File: config.mk
export PLATFORM = asap7
export DESIGN_NAME = seq_detect_ctrl
export DESIGN_NICKNAME = d
export VERILOG_FILES = /design/src/rtl/seq_det_pkg.sv /design/src/rtl/seq_pattern_matcher.sv /design/src/rtl/seq_detect_ctrl.sv
export SDC_FILE = /design/constraint.sdc
export NUM_CORES = 1
export LEC_CHECK = 0
export BUFFER_PORTS_ARGS = -buffer_cell BUFx2_ASAP7_75t_R
export CAP_MARGIN = 10
export CELL_PAD_IN_SITES_DETAIL_PLACEMENT = 1
export CELL_PAD_IN_SITES_GLOBAL_PLACEMENT = 1
export CORE_MARGIN = 2
export CORE_UTILIZATION = 45
export CORNER = BC
export DETAILED_ROUTE_END_ITERATION = 10
export HOLD_SLACK_MARGIN = 10.0
export PLACE_DENSITY = 0.77
export SETUP_SLACK_MARGIN = 15.0
export SKIP_LAST_GASP = 1
export SLEW_MARGIN = 30
export SYNTH_ARGS = -nofsm -noshare
export SYNTH_HDL_FRONTEND = slang
export SYNTH_HIERARCHICAL = 1
export SYNTH_MINIMUM_KEEP_SIZE = 0
export SYNTH_SLANG_ARGS = --single-unit
File: constraint.sdc
# times in ps, capacitances in fF
create_clock -name clk -period 400 [get_ports clk]
set_input_delay 20 -clock clk [delete_from_list [all_inputs] [get_ports clk]]
set_output_delay 20 -clock clk [all_outputs]
set_load 1 [all_outputs]
File: src/rtl/seq_det_pkg.sv
// Shared types and default sizes for the programmable serial sequence detector.
package seq_det_pkg;

  typedef enum logic [1:0] {
    IDLE = 2'd0,
    FILL = 2'd1,
    RUN  = 2'd2,
    DONE = 2'd3
  } state_t;

  localparam int unsigned DEF_PAT_W = 4;
  localparam int unsigned DEF_CNT_W = 8;
  localparam int unsigned DEF_TO_W  = 6;

endpackage

File: src/rtl/seq_pattern_matcher.sv
// Serial history shift register with fill tracking and pattern comparator.
module seq_pattern_matcher
  import seq_det_pkg::*;
#(
  parameter int unsigned PAT_W = DEF_PAT_W
) (
  input  logic             clk,
  input  logic             reset_n,
  input  logic             shift,
  input  logic             clr_all,
  input  logic             clr_fill,
  input  logic             x,
  input  logic [PAT_W-1:0] pattern,
  output logic             hit_c,
  output logic             full_c
);

  localparam int unsigned FILL_W = $clog2(PAT_W + 1);

  // Only the newest PAT_W-1 bits are kept; the incoming bit completes the window.
  logic [PAT_W-2:0] hist;
  logic [FILL_W-1:0] fill;
  logic [PAT_W-1:0] window_c;

  assign window_c = {hist, x};
  assign full_c   = shift && (fill >= FILL_W'(PAT_W - 1));
  assign hit_c    = full_c && (window_c == pattern);

  always_ff @(posedge clk or negedge reset_n) begin
    if (!reset_n) begin
      hist <= '0;
      fill <= '0;
    end else if (clr_all) begin
      hist <= '0;
      fill <= '0;
    end else begin
      if (shift) hist <= window_c[PAT_W-2:0];
      if (clr_fill) fill <= '0;
      else if (shift && (fill != FILL_W'(PAT_W))) fill <= fill + FILL_W'(1);
    end
  end

endmodule

File: src/rtl/seq_detect_ctrl.sv
// Run-time controller for a programmable serial sequence detector.
// Optional idle-stream timeout enabled by defining SEQ_CTRL_TIMEOUT_EN.
module seq_detect_ctrl
  import seq_det_pkg::*;
#(
  parameter int unsigned PAT_W = DEF_PAT_W,
  parameter int unsigned CNT_W = DEF_CNT_W
`ifdef SEQ_CTRL_TIMEOUT_EN
  , parameter int unsigned TO_W = DEF_TO_W
`endif
) (
  input  logic             clk,
  input  logic             reset_n,
  input  logic             cfg_we,
  input  logic [PAT_W-1:0] cfg_pattern,
  input  logic             cfg_overlap,
  input  logic [CNT_W-1:0] cfg_target,
  input  logic             start,
  input  logic             abort,
  input  logic             x_valid,
  input  logic             x,
  output logic             match,
  output logic [CNT_W-1:0] match_count,
  output logic             busy,
  output logic             done,
  output logic             cfg_err
`ifdef SEQ_CTRL_TIMEOUT_EN
  , output logic           timeout
`endif
);

  state_t           state, state_d;
  logic [PAT_W-1:0] pattern, pattern_d;
  logic             overlap, overlap_d;
  logic [CNT_W-1:0] target, target_d;
  logic [CNT_W-1:0] count_d;
  logic             match_d, cfg_err_d;
  logic             shift, clr_all, clr_fill;
  logic             hit_c, full_c;
`ifdef SEQ_CTRL_TIMEOUT_EN
  logic [TO_W-1:0]  to_cnt, to_cnt_d;
  logic             timeout_d;
`endif

  seq_pattern_matcher #(.PAT_W(PAT_W)) u_matcher (
    .clk      (clk),
    .reset_n  (reset_n),
    .shift    (shift),
    .clr_all  (clr_all),
    .clr_fill (clr_fill),
    .x        (x),
    .pattern  (pattern),
    .hit_c    (hit_c),
    .full_c   (full_c)
  );

  // Next-state, configuration and counter update.
  always_comb begin
    state_d   = state;
    pattern_d = pattern;
    overlap_d = overlap;
    target_d  = target;
    count_d   = match_count;
    match_d   = 1'b0;
    cfg_err_d = 1'b0;
    shift     = 1'b0;
    clr_all   = 1'b0;
    clr_fill  = 1'b0;
`ifdef SEQ_CTRL_TIMEOUT_EN
    to_cnt_d  = '0;
    timeout_d = 1'b0;
`endif
    if (abort) begin
      state_d = IDLE;
    end else begin
      case (state)
        IDLE, DONE: begin
          // A same-edge write lands first, so start sees the new target.
          if (cfg_we) begin
            pattern_d = cfg_pattern;
            overlap_d = cfg_overlap;
            target_d  = cfg_target;
          end
          if (start) begin
            if (target_d != '0) begin
              clr_all = 1'b1;
              count_d = '0;
              state_d = FILL;
            end else begin
              cfg_err_d = 1'b1;
            end
          end
        end
        FILL, RUN: begin
          cfg_err_d = cfg_we;
          shift     = x_valid;
          if (hit_c) begin
            match_d = 1'b1;
            count_d = match_count + CNT_W'(1);
            if (count_d == target) begin
              state_d = DONE;
            end else if (!overlap) begin
              clr_fill = 1'b1;
              state_d  = FILL;
            end else begin
              state_d = RUN;
            end
          end else if (full_c) begin
            state_d = RUN;
          end
`ifdef SEQ_CTRL_TIMEOUT_EN
          if (!x_valid) begin
            to_cnt_d = to_cnt + TO_W'(1);
            if (&to_cnt_d) begin
              state_d   = IDLE;
              timeout_d = 1'b1;
            end
          end
          if (state_d != state) to_cnt_d = '0;
`endif
        end
        default: state_d = IDLE;
      endcase
    end
  end

  always_ff @(posedge clk or negedge reset_n) begin
    if (!reset_n) begin
      state       <= IDLE;
      pattern     <= '0;
      overlap     <= 1'b1;
      target      <= CNT_W'(1);
      match_count <= '0;
      match       <= 1'b0;
      cfg_err     <= 1'b0;
      busy        <= 1'b0;
      done        <= 1'b0;
`ifdef SEQ_CTRL_TIMEOUT_EN
      to_cnt      <= '0;
      timeout     <= 1'b0;
`endif
    end else begin
      state       <= state_d;
      pattern     <= pattern_d;
      overlap     <= overlap_d;
      target      <= target_d;
      match_count <= count_d;
      match       <= match_d;
      cfg_err     <= cfg_err_d;
      busy        <= (state_d == FILL) || (state_d == RUN);
      done        <= (state_d == DONE);
`ifdef SEQ_CTRL_TIMEOUT_EN
      to_cnt      <= to_cnt_d;
      timeout     <= timeout_d;
`endif
    end
  end

endmodule

; ---- Yosys cells after proc, flatten, opt, wreduce, memory -nomap -nowiden
; Cells that the tools add are included.
[totals]
mem_count = 0
ff_bits = 33
latchBits = 0
in_bits = 20
mem_bits_ro = 0
ramBits = 0
output_inout_bits = 12
[op_classes]
n_mul = 0
muxes = 38
n_bitwise = 1
addsub = 2
eq_ne = 12
n_reduce_logical = 13
order_cmp = 1
div_mod_pow = 0
shifts = 0
[ops]
columns = cell, count
row1 = 2-to-1 mux 8 bit, 6
row2 = 2-to-1 mux 1 bit, 17
row3 = one-hot mux 8 bit (2 select lines), 1
row4 = 2-to-1 mux 3 bit, 5
row5 = 2-to-1 mux 2 bit, 7
row6 = "adder 8 x 1 -> 8 bit, second input constant", 1
row7 = "equality test 2 bit, second input constant", 4
row8 = equality test 8 bit, 1
row9 = nonzero test 8 bit, 1
row10 = "!= test 2 bit, second input constant", 3
row11 = "equality test 2 x 1 -> 1 bit, second input constant", 2
row12 = equality test 4 bit, 1
row13 = one-hot mux 2 bit (2 select lines), 1
row14 = AND reduction 4 bit, 1
row15 = OR reduction 2 bit, 2
row16 = "adder 3 x 1 -> 3 bit, second input constant", 1
row17 = ">= comparator 3 x 2 -> 1 bit, second input constant", 1
row18 = logical AND 1 bit, 3
row19 = "!= test 3 bit, second input constant", 1
row20 = AND reduction 3 bit, 1
row21 = nonzero test 3 bit, 1
row22 = logical NOT 2 bit, 1
row23 = one-hot mux 1 bit (2 select lines), 1
row24 = AND reduction 2 bit, 1
row25 = 3 further kinds, 3

; ---- Depth between registers and ports, before layout
; Gate-level depths: netlist (run 1).
[depth]
depth_word = 11
ltp_mapped = 12

; ---- Modules after synthesis
; The synthesis (run 1) kept the hierarchy.
[modules_own_cells]
columns = mod, seq_area_each_um2, area_each_um2, cells_per_inst, n_inst
row1 = seq_detect_ctrl, 10.235, 24.174, 182, 1
row2 = seq_pattern_matcher, 2.274, 5.453, 37, 1

; ---- Least setup slack after synthesis (run 1)
; No wires, ideal clock.
[synth_path]
path_type = register to register
start = reg state[1]
end = reg match_count[6]
period_less_slack_ps = 310.7
setup_slack_ps = 89.3
path_stages_with_launch = 13
t_arrival_ps = 305.3
setup_ps = 5.3
required_time_ps = 394.7
path_cell_list = DFFASRHQNx1 -> XOR2x2 -> BUFx2 -> AND3x1 -> BUFx6f -> OA21x2 -> AND2x4 -> INVx1 -> OR3x1 -> INVx2 -> NOR2x1 -> AO21x1 -> OA21x2
[synth_via]
elab_chain_len = 8
word_cells_on_any_way = 15
classes_between = 6 x eq/ne / 3 x mux / 6 x reduce/logical
[synth_lines]
columns = item, line
row1 = start: declaration, seq_detect_ctrl.sv:32  ; state_t state, state_d;
row2 = start signal: assignment, seq_detect_ctrl.sv:143  ; state <= state_d;
row3 = equality test 2 x 1 -> 1 bit or equality test 2 bit (tied branches), seq_detect_ctrl.sv:76  ; case (state)
row4 = OR reduction 2 bit (*), seq_detect_ctrl.sv:76
row5 = 2-to-1 mux 1 bit (*), seq_detect_ctrl.sv:76
row6 = 2-to-1 mux 1 bit (*), seq_detect_ctrl.sv:73  ; if (abort) begin
row7 = via shift, seq_detect_ctrl.sv:38  ; logic shift, clr_all, clr_fill;
row8 = logical AND 1 bit (*), seq_pattern_matcher.sv:26  ; assign full_c = shift && (fill >= FILL_W'(PAT_W - 1));
row9 = via full_c, seq_detect_ctrl.sv:39  ; logic hit_c, full_c;
row10 = logical AND 1 bit (*), seq_pattern_matcher.sv:27  ; assign hit_c = full_c && (window_c == pattern);
row11 = via hit_c, seq_detect_ctrl.sv:39
row12 = != test 2 bit (no line) (*), -
row13 = AND reduction 4 bit (no line) (*), -
row14 = end signal: assignment, seq_detect_ctrl.sv:147  ; match_count <= count_d;
row15 = end: declaration, seq_detect_ctrl.sv:23  ; output logic [CNT_W-1:0] match_count,
; The timed path passes the listed nets; every way through them passes the cells marked *.
; A chain may end at the register's enable or synchronous reset.

; ---- Worst setup path in the final report (run 1)
; Ends and elaborated chain as after synthesis.

==> results.txt, run 1 <==
The flow ran to the end, and the final reports show no timing, DRC or antenna violations. The worst-path maximum fanout is 13. The number of antenna diodes came out at 0. The number of placement rows is 29. Each instance of the synthesized netlist takes up on average 0.135 um2. The cell at the root of the clock tree was BUFx2. The library cell used most frequently in the layout, excluding fill and tap cells, is BUFx2.

Traced cell by cell, the critical path runs through XOR2x2, AND3x1, OA21x2, AND2x4, INVx1, OR3x1, INVx2, NOR2x1, AO21x1, OA21x2. The number of buffers inserted during clock tree synthesis came out at 5. The number of placed I/O pins came out at 32. The largest individual stage delay along the critical path comes from the cell DFFASRHQNx1. Data on the critical path is required at its endpoint by 434 ps. Dividing the detail-routed wire length by the instance count gives 1.76 um.

The biggest cell delay along the critical path is 61 ps, and the global-route total usage across every layer is 5.39%. Across the VDD grid, the largest voltage drop is 0.00245 V. The share of synthesized registers carrying an async set or reset is 100%. STA classifies the critical path endpoint as a flop.

Buffers placed on the I/O ports in this run total 31. The cell area power density was 9880 mW/mm2; the summed negative setup slack over all endpoints was 0 ps. The run gives 0 as the final hold violation count.

The total setup buffers inserted after CTS was 0; the share of post-route cells with drive strength above 1 was 36.2%. The achievable frequency is 2950 MHz, and the minimum clock period after layout is 339 ps. Kind of cell adding the most delay to the critical path: simple AND/OR/NAND/NOR gates. Total detailed-routing wirelength: 637 um. Prior to clock tree synthesis, the placed netlist has a worst setup slack of 68.2 ps.

The count of buffer and inverter cells on the critical path came out at 2. Clock skew on the completed layout was measured at 4.16 ps. In this design, the critical path's most frequently occurring cell is OA21x2.

Of the available clock period, the critical path in the final layout requires 84.7%. In this run the tightest slew margin relative to its limit is 65.0%. The number of library cell types mapped by synthesis came out at 35.

In this run the standard cell core region covers 63.0 um2. At the pin with the least slew margin, the transition time is 112 ps. Setup repair after global routing left no endpoint under its margin.

The DRC marker count from the first detailed-route iteration was 89; the number of global-route vias before repair was 2054. The register bit total from synthesis was 33. Hold is met by 12.2 ps. The count of nets left with antenna violations once routing finished came out at 0. The power after layout is 0.363 mW, and the starting utilization of the core area is 47.0%.

For this run, the number of Yosys warnings is 33. The cell area that synthesis handed to floorplanning was 29.6 um2. No sink is reached through more buffers than the 2 on the longest clock path. In this run, the clock network consumes 26.6% of the power. The detailed router placed 2211 vias in this run. In the synthesized netlist the dominant register cell turns out to be DFFASRHQNx1. Data arrives at the worst endpoint at 372 ps. The post-cts resize count is 0. In the layout the commonest cells are BUFx2 (60), INVx1 (36), DFFASRHQNx1 (33), TIEHIx1 (33), AO21x1 (22). The type of the most critical hold path is in -> reg. The run gives 32 as the pin count of the biggest net entering global routing.

The H-tree depth came out at 2. The critical path is of the reg -> reg type. The worst setup path is launched from a flop. Ratio of routed vias to standard cells: 6.11. The number of inserted filler cells in the final layout is 478, and the hold buffer count at CTS is 23.

For the first-pass GRT wire length, the log shows 1040 um. At the later pin of the worst-skew pair, clock insertion delay measures 39 ps. TritonCTS built the clock tree.

The switching power came out at 0.119 mW. After routing the design area is 36.8 um2. In this run the static leakage power is 18.5 nW. The count of pins over their slew limit was 0. The last weighted congestion value of the routability-driven placer is 0.557. In this run the cell area measured after placement is 34.2 um2.

The total die area came out at 147 um2. The layout-stage area growth over the synthesis result is 24.2%. After clock tree synthesis, the clock-pin slew on the worst setup and hold paths is 24 ps. In this run switching power makes up 32.7% of total power.

Combinational cells account for 34.8% of the total power. The clock net sink count is 33. Setup violations remaining at the end of the flow were counted as 0. The number of remaining DRC errors is 0, and the width of the chip is 12.1 um. Setup slack on the critical path of the routed design comes to 61.1 ps. The run gives 42.2% as the register area share after synthesis. The first detailed-routing pass took 4 iterations. The post-synthesis cell count was 219; the sequential cell fraction of total power was 38.6%.

The floorplan die height was 12.1 um. For this run the aggregate overflow at the end of global routing stands at 0. Count of maximum capacitance violations: 0. Detailed placement ended at an HPWL of 488 um.

The logs give 0.245 mW for the internal power summed over all cells and 323 for the layout net count.
power by group through the flow:
stage	Sequential [mW]	Combinational (mW)	Clock [mW]
6_report	0.140	0.127	0.0965
5_1_grt	0.142	0.133	0.102
4_1_cts	0.141	0.127	0.0976
3_5_place_dp	0.143	0.122	0
3_3_place_gp	0.143	0.121	0
2_1_floorplan	0.137	0.107	0
worst reg2reg max path: stages (launching register included):
cell and delay [ps]:
DFFASRHQNx1 61, XOR2x2 45, AND3x1 49, OA21x2 28, AND2x4 17, INVx1 10, OR3x1 36, INVx2 24
NOR2x1 26, AO21x1 21, OA21x2 17
flip-flops by register name, indices dropped and copies added (netlist names), 2 cells and up:
name            flops
match_count         8
target              8
pattern             4
u_matcher/fill      3
u_matcher/hist      3
state               2
layer usage:
metal  vias to the layer above  GRT usage (%)  wire [um]
M1                         860              -          -
M2                        1231           12.1        267
M3                         103           9.82        288
M4                          17           2.90         68
M5                           0           1.71         13
M6                           0              0          0
M7                           -              0          0
synth_stat cells (2+ instances only):
library cell / number / share of area, %
BUFx2: 6 / 1.5
TIEHIx1: 2 / 0.30
AO21x1: 22 / 6.5
XNOR2x2: 9 / 4.9
AND2x2: 5 / 1.5
OR3x1: 5 / 1.5
OR4x1: 2 / 0.69
OR5x1: 4 / 1.6
XOR2x1: 3 / 1.8
AOI21x1: 2 / 0.79
NAND2x1: 8 / 2.4
OA21x2: 12 / 4.1
OA211x2: 6 / 2.4
NOR2x1: 11 / 3.2
XOR2x2: 2 / 1.1
OR2x2: 5 / 1.5
BUFx6f: 2 / 0.98
INVx1: 36 / 5.3
AND4x1: 6 / 2.1
AND3x1: 19 / 5.6
OAI21x1: 5 / 2.0
OA22x2: 2 / 0.98
DFFASRHQNx1: 33 / 42
final timing paths:
| kind | cells after the start | endpoint | slack, ps | from |
|---|---|---|---|---|
| setup / recovery | 10 | match_count[6]$_DFFE_PN0P_ | 61 | state[1]$_DFF_PN0_ |
| hold / removal | 3 | u_matcher/hist[0]$_DFFE_PN0P_ | 12 | x |
| setup reg to reg | 10 | match_count[6]$_DFFE_PN0P_ | 61 | state[1]$_DFF_PN0_ |
| hold reg to reg | 2 | pattern[2]$_DFFE_PN0P_ | 51 | pattern[2]$_DFFE_PN0P_ |
| max in group asynchronous | 4 | target[4]$_DFFE_PN0P_ | 338 | reset_n |
| min in group asynchronous | 3 | target[3]$_DFFE_PN0P_ | 12 | reset_n |
kinds of logic (layout without fill, tap and decap cells):
| logic type | Yosys count | after routing | share of synthesized area [%] |
|---|---|---|---|
| and+or+nand+nor | 69 | 69 | 21.6 |
| AOI/OAI and AO/OA | 54 | 54 | 19.2 |
| buffers and inverters | 46 | 100 | 8.37 |
| DFF | 33 | 33 | 42.2 |
| xor gates and xnor gates | 15 | 15 | 8.32 |
| other | 2 | 33 | 0.295 |
layout make-up:
| class | count | area [um2] | area share, % |
|---|---|---|---|
| repair buffers | 54 | 3.94 | 10.7 |
| flip-flops and latches | 33 | 12.5 | 34.0 |
| well taps | 58 | 1.69 | 4.60 |
| clock buffers | 8 | 0.904 | 2.46 |
| tie cells | 33 | 1.44 | 3.92 |
| inverters | 38 | 1.75 | 4.76 |
| multi-input cells | 138 | 14.6 | 39.6 |
stage by stage:
stage | std cells | util [%]
3_5_place_dp | 331 | 54.3
3_3_place_gp | 331 | 54.3
2_1_floorplan | 250 | -
4_1_cts | 362 | 58.4
6_report | 362 | 58.4
5_1_grt | 362 | 58.4
Power figures use the tool's default switching activity.
==> inputs of run 2 (changes only) <==
Clock period 400 ps to 320 ps, I/O delays scaled along.
==> results.txt, run 2 (synthesis gave the netlist of run 1 again) <==
The tools report the type of element capturing the critical path as a flop (unchanged). The achievable frequency came out at 3650 MHz (was 2950 MHz). The maximum clock path buffer count is 2 (unchanged). The kind of cell adding the most delay to the critical path was simple AND/OR/NAND/NOR gates (unchanged). The width of the chip is 12.1 um (unchanged), and the worst max-slew margin expressed relative to the limit is 75.1% (was 65.0%). The tools report the placeable core region as 63.0 um2 (unchanged).

The share of post-route cells with drive strength above 1 came out at 39.6% (was 36.2%). The average detailed-routed wire length per instance is 1.76 um (about the same). The total detailed-routing wirelength was 660 um (was 637 um).

The type of the most critical hold path is in -> async (was in -> reg). The floorplan die height is 12.1 um (unchanged). The run gives 0 (unchanged) as the count of pins over their slew limit. The count of maximum capacitance violations was 0 (unchanged); the count of buffer and inverter cells on the critical path was 2 (unchanged). Ordered list of cells on the worst path: XOR2x2, AND3x1, OA21x2, AND2x4, INVx1, OR3x2, INVx2, NOR2x2, AO21x1, OA21x2 (was XOR2x2, AND3x1, OA21x2, AND2x4, INVx1, OR3x1, INVx2, NOR2x1, AO21x1, OA21x2).

The final hold violation count was 0 (unchanged). The run gives 0 (unchanged) as the number of remaining DRC errors. The post-layout worst setup margin is 46.3 ps (was 61.1 ps), and the number of buffers inserted by port buffering is 31 (unchanged). The detailed-route via count was 2259 (was 2211). Cell type with the highest occurrence count on the critical path: OA21x2 (unchanged). The launch point of the worst reg-to-reg path was state[1]$_DFF_PN0_ (unchanged). For the M2 capacity usage during global routing, the log shows 11.9% (was 12.1%). The tools report the DRC marker count from the first detailed-route iteration as 85 (was 89). The total die area was 147 um2 (unchanged); the register-to-register setup slack was 46 ps (was 61 ps). TritonCTS built the clock tree. Number of global-route vias before repair: 2141 (was 2054). The run gives 52.0 ps (was 68.2 ps) as the minimum setup slack after placement. The minimum clock period after layout was 274 ps (was 339 ps); the peak supply drop was 0.00238 V (was 0.00245 V). Data required time at the worst endpoint: 353 ps (was 434 ps).

The run gives 19.2 nW (was 18.5 nW) as the cell leakage power. The first-pass GRT wire length was 1080 um (was 1040 um). Setup repair after global routing left no endpoint under its margin.

Kind of critical path: reg -> reg (unchanged). The global-route total usage across every layer was 5.64% (was 5.39%); the number of antenna diodes was 0 (unchanged). For the remaining number of nets flagged by the antenna check after routing, the log shows 0 (unchanged). The standard cell with the maximum stage delay on the critical path was DFFASRHQNx1 (unchanged). The arrival time of the worst setup path was 307 ps (was 372 ps); the biggest cell delay along the critical path was 61 ps (about the same).

The logs give 26 (was 32) for the pin count of the biggest net entering global routing and 37 ps (was 39 ps) for the insertion delay of the later-clocked pin in the worst-skew pair. Leading cell type in the layout, fill and taps excluded: BUFx2 (unchanged). The number of placement rows is 29 (unchanged), and the final setup violation count is 0 (unchanged).

The number of detailed-routing iterations run before antenna repair is 3 (was 4). Most used cells in the layout excluding fill and tap cells: BUFx2 (73), INVx1 (36), DFFASRHQNx1 (33), TIEHIx1 (33), AO21x1 (22) (was BUFx2 (60), INVx1 (36), DFFASRHQNx1 (33), TIEHIx1 (33), AO21x1 (22)). The endpoint of the most critical register-to-register path is match_count[4]$_DFFE_PN0P_ (was match_count[6]$_DFFE_PN0P_). The startpoint type of the worst setup path is a flop (unchanged). The logs give 0 ps (unchanged) for the summed negative setup slack over all endpoints and 500 um (was 488 um) for the post-detailed-placement half-perimeter wirelength. The cell at the root of the clock tree was BUFx2 (unchanged).

H-tree depth: 2 (unchanged). Clock net sink count: 33 (unchanged). Registers with the most flip-flops: match_count x8, target x8, pattern x4 (unchanged). The run gives 5 (unchanged) as the number of buffers inserted during clock tree synthesis. The ratio of routed vias to standard cells works out to 6.01 (was 6.11). The total overflow reported by the global router is 0 (unchanged), and the worst-path maximum fanout is 10 (was 13). The worst reg-to-reg path cell count works out to 10 (unchanged).

The number of placed I/O pins was 32 (unchanged). The layout net count was 338 (was 323). The tools report the M3 track demand over resource as 11.1% (was 9.82%). The starting utilization of the core area is 47.0% (unchanged), and the cell area power density is 11300 mW/mm2 (was 9880 mW/mm2). The clock-pin slew of the registers on the worst-case setup and hold paths came out at 22 ps (was 24 ps). The flow ran to the end, and the final reports show no timing, DRC or antenna violations. The run gives 0.561 (was 0.557) as the last weighted congestion value of the routability-driven placer.

Transition time of the tightest slew-check pin: 79.7 ps (was 112 ps). The largest clock skew in the final design was 3.23 ps (was 4.16 ps); the layout-stage area growth over the synthesis result was 27.2% (was 24.2%). The final worst-path cycle share is 85.5% (was 84.7%), and the M4 layer usage reported by global route is 2.98% (was 2.90%). The layer with the highest usage after global routing is M2 (unchanged).
==> run 2: cell types whose count changed in the layout (fill, tap and decap cells not counted) <==
cell,change
OR3x1,-1
OR3x2,+1
BUFx8,+1
NOR2x2,+1
NOR2x1,-1
BUFx3,+2
BUFx12,-2
BUFx2,+13
==> run 2: timing repair <==
item	in CTS	in global routing
hold endpoints to repair	48	0
setup buffers	0	0
gates resized for setup	0	0
hold buffers	36	0
==> run 2: how the worst max path moves through the flow <==
stage                        from                          to  slack [ps]  cells past startpoint
5_1_grt        state[1]$_DFF_PN0_  match_count[4]$_DFFE_PN0P_          39                     10
3_3_place_gp   state[1]$_DFF_PN0_  match_count[5]$_DFFE_PN0P_          56                     10
4_1_cts        state[1]$_DFF_PN0_  match_count[4]$_DFFE_PN0P_          48                     10
2_1_floorplan  state[1]$_DFF_PN0_  match_count[6]$_DFFE_PN0P_          21                     12
3_5_place_dp   state[1]$_DFF_PN0_  match_count[4]$_DFFE_PN0P_          52                     10
6_report       state[1]$_DFF_PN0_  match_count[4]$_DFFE_PN0P_          46                     10
==> run 2: report_power, final <==
part	internal, mW	total, mW	switching, mW
logic	0.0966	0.163	0.0665
clock network	0.0390	0.0888	0.0497
registers	0.146	0.175	0.0299
total	0.281	0.427	0.146
==> run 2: metrics by stage <==
stage          std cells  power (mW)  utilization, %  hold slack [ps]  area, um2
2_1_floorplan        250       0.305               -            -9.79       31.1
3_3_place_gp         333       0.331            54.7             31.9       34.5
3_5_place_dp         333       0.333            54.7             32.0       34.5
4_1_cts              376       0.428            59.8             11.1       37.7
5_1_grt              376       0.443            59.8             12.0       37.7
6_report             376       0.427            59.8             10.7       37.7
==> run 2: layer usage <==
layer	wire length (um)	vias up
M1	-	890
M2	267	1265
M3	313	90
M4	62	14
M5	16	0
M6	0	0
M7	0	-
==> run 2: worst register-to-register path: stages, from the launching register on <==
cell         delay [ps]
DFFASRHQNx1          61
XOR2x2               32
AND3x1               20
OA21x2               20
AND2x4               16
INVx1                10
OR3x2                34
INVx2                21
NOR2x2               20
AO21x1               20
OA21x2               17
==> run 2: cell type report <==
type / instances / area, um2
tap: 58 / 1.69
timing repair buffer: 69 / 5.06
clock buffer: 7 / 0.612
fill: 504 / 25.3
sequential: 33 / 12.5
inverter: 38 / 1.75
tie: 33 / 1.44
multi-input combinational: 138 / 14.6
==> inputs of run 3 (changes only) <==
Settings changed: CORE_UTILIZATION 45 to 46, PLACE_DENSITY 0.77 to 0.78.
==> results.txt, run 3 (synthesis gave the netlist of run 1 again) <==
The run finished with clean final reports. The final setup violation count came out at 0 (unchanged). The share of post-route cells with drive strength above 1 was 39.2% (was 39.6%). The cell leakage power came out at 19.1 nW (was 19.2 nW). For the first-pass GRT wire length, the log shows 1080 um (about the same). The floorplan die height was 12.0 um (was 12.1 um). The run gives 0 (unchanged) as the number of antenna diodes. The worst max-slew margin expressed relative to the limit was 77.6% (was 75.1%). The peak supply drop was 0.00200 V (was 0.00238 V).

The type of the most critical hold path is in -> reg (was in -> async). The total detailed-routing wirelength is 658 um (was 660 um). For the number of placed I/O pins, the log shows 32 (unchanged). The worst hold path passes through 4 cells.

The transition time of the tightest slew-check pin is 71.7 ps (was 79.7 ps). The path with the worst hold slack has its endpoint at pattern[0]$_DFFE_PN0P_. The tools report the insertion delay of the later-clocked pin in the worst-skew pair as 37 ps (about the same). The cell area power density works out to 11400 mW/mm2 (was 11300 mW/mm2). The total die area came out at 145 um2 (was 147 um2). Number of remaining DRC errors: 0 (unchanged).

The worst reg-to-reg path cell count is 10 (unchanged). Setup repair after global routing left no endpoint under its margin. Registers with the most flip-flops: match_count x8, target x8, pattern x4 (unchanged). For the number of inserted filler cells in the final layout, the log shows 512 (was 504). Launch point of the worst reg-to-reg path: state[1]$_DFF_PN0_ (unchanged).

The tools report the detailed-route via count as 2246 (was 2259). The logs give 0 (unchanged) for the count of maximum capacitance violations and 62.2 um2 (was 63.0 um2) for the placeable core region. The pin count of the biggest net entering global routing is 24 (was 26), and the count of pins over their slew limit is 0 (unchanged). The cell at the root of the clock tree was BUFx2 (unchanged).

The leading cell type in the layout, fill and taps excluded was BUFx2 (unchanged). The ratio of routed vias to standard cells was 6.01 (about the same); the achievable frequency was 3680 MHz (was 3650 MHz). For the number of placed cells counting well taps, the log shows 333 (unchanged).

Number of buffers inserted during clock tree synthesis: 5 (unchanged). The arrival time of the worst setup path is 305 ps (was 307 ps), and the number of detailed-routing iterations run before antenna repair is 4 (was 3). The number of buffers inserted by port buffering works out to 31 (unchanged). TritonCTS built the clock tree. The final cell count without fillers was 374 (was 376).

For the post-cts resize count, the log shows 0 (unchanged). Largest clock skew in the final design: 3.41 ps (was 3.23 ps). Clock-pin slew of the registers on the worst-case setup and hold paths: 21 ps (was 22 ps).

The data required time at the worst endpoint came out at 354 ps (was 353 ps). The DRC marker count from the first detailed-route iteration came out at 76 (was 85). Most used cells in the layout excluding fill and tap cells: BUFx2 (71), INVx1 (36), DFFASRHQNx1 (33), TIEHIx1 (33), AO21x1 (22) (was BUFx2 (73), INVx1 (36), DFFASRHQNx1 (33), TIEHIx1 (33), AO21x1 (22)). The worst min-delay path startpoint was cfg_pattern[0]. The maximum clock path buffer count was 2 (unchanged). The starting utilization of the core area came out at 47.7% (was 47.0%). For the total overflow reported by the global router, the log shows 0 (unchanged).

The average detailed-routed wire length per instance was 1.76 um (about the same); the number of placement rows was 29 (unchanged). The post-detailed-placement half-perimeter wirelength came out at 481 um (was 500 um). The worst-path maximum fanout came out at 10 (unchanged). Number of global-route vias before repair: 2207 (was 2141).

For the register-to-register setup slack, the log shows 48 ps (was 46 ps). The tools report the type of element capturing the critical path as a flop (unchanged). The startpoint type of the worst setup path was a flop (unchanged).

The kind of critical path is reg -> reg (unchanged). The post-layout worst setup margin is 48.5 ps (was 46.3 ps). Global-route total usage across every layer: 5.61% (was 5.64%). The remaining number of nets flagged by the antenna check after routing was 0 (unchanged); the minimum setup slack after placement was 52.1 ps (was 52.0 ps). The layout net count was 336 (was 338); the final worst-path cycle share was 84.9% (was 85.5%).

The summed negative setup slack over all endpoints was 0 ps (unchanged); the clock net sink count was 33 (unchanged). The run gives 0.427 mW (about the same) as the power after layout. The width of the chip came out at 12.0 um (was 12.1 um). The layout-stage area growth over the synthesis result was 26.7% (was 27.2%); the H-tree depth was 2 (unchanged). The final hold violation count came out at 0 (unchanged). The total setup buffers inserted after CTS is 0 (unchanged), and the minimum clock period after layout is 272 ps (was 274 ps).

The last weighted congestion value of the routability-driven placer came out at 0.568 (was 0.561). The endpoint of the most critical register-to-register path is match_count[5]$_DFFE_PN0P_ (was match_count[4]$_DFFE_PN0P_).
-- run 3: per-layer routing --
| metal | routed length (um) | vias up | share of wire (%) | track usage (%) |
|---|---|---|---|---|
| M4 | 75 | 20 | 11 | 2.97 |
| M5 | 14 | 0 | 2.1 | 1.33 |
| M2 | 251 | 1237 | 38 | 11.6 |
| M3 | 317 | 104 | 48 | 11.4 |
| M6 | 0 | 0 | 0 | 0 |
| M1 | - | 885 | - | - |
| M7 | 0 | - | 0 | 0 |
-- run 3: area by class of cell --
class / instances / area [um2] / area share (%)
tie cells: 33 / 1.44 / 3.84
flip-flops and latches: 33 / 12.5 / 33.3
repair buffers: 67 / 4.91 / 13.1
clock buffers: 7 / 0.612 / 1.63
inverters: 38 / 1.75 / 4.66
well taps: 58 / 1.69 / 4.50
multi-input cells: 138 / 14.6 / 39.0
-- run 3: stage by stage --
step                area (um2)  hold WS [ps]  util [%]
global placement          34.5          32.1      55.4
detailed placement        34.5          31.9      55.4
floorplan                 31.1         -9.79         -
global route              37.5          12.6      60.4
CTS                       37.5          13.1      60.4
finish                    37.5          14.0      60.4
-- run 3: worst max-delay path by stage --
stage                  startpoint                         end  slack, ps  cells past startpoint
3_5_place_dp   state[1]$_DFF_PN0_  match_count[5]$_DFFE_PN0P_         52                     10
3_3_place_gp   state[1]$_DFF_PN0_  match_count[5]$_DFFE_PN0P_         56                     10
5_1_grt        state[1]$_DFF_PN0_  match_count[4]$_DFFE_PN0P_         42                     10
4_1_cts        state[1]$_DFF_PN0_  match_count[5]$_DFFE_PN0P_         49                     10
2_1_floorplan  state[1]$_DFF_PN0_  match_count[6]$_DFFE_PN0P_         21                     12
6_report       state[1]$_DFF_PN0_  match_count[5]$_DFFE_PN0P_         48                     10
-- run 3: critical path, cell delays in order (launching register included) --
cell	delay, ps
DFFASRHQNx1	61
XOR2x2	32
AND3x1	20
OA21x2	20
AND2x4	16
INVx1	9
OR3x2	33
INVx2	21
NOR2x2	19
AO21x1	19
OA21x2	16
-- run 3: power breakdown --
group	switching [mW]	internal [mW]	leakage (nW)	total (mW)
combinational	0.0659	0.0962	15.1	0.162
sequential	0.0304	0.145	3.59	0.176
clock	0.0498	0.0391	0.413	0.0889
-- run 3: what timing repair did --
action / CTS / global route
hold buffers: 34 / 0
endpoints found under the setup margin: 0 / 0
endpoints found under the hold margin: 48 / 0
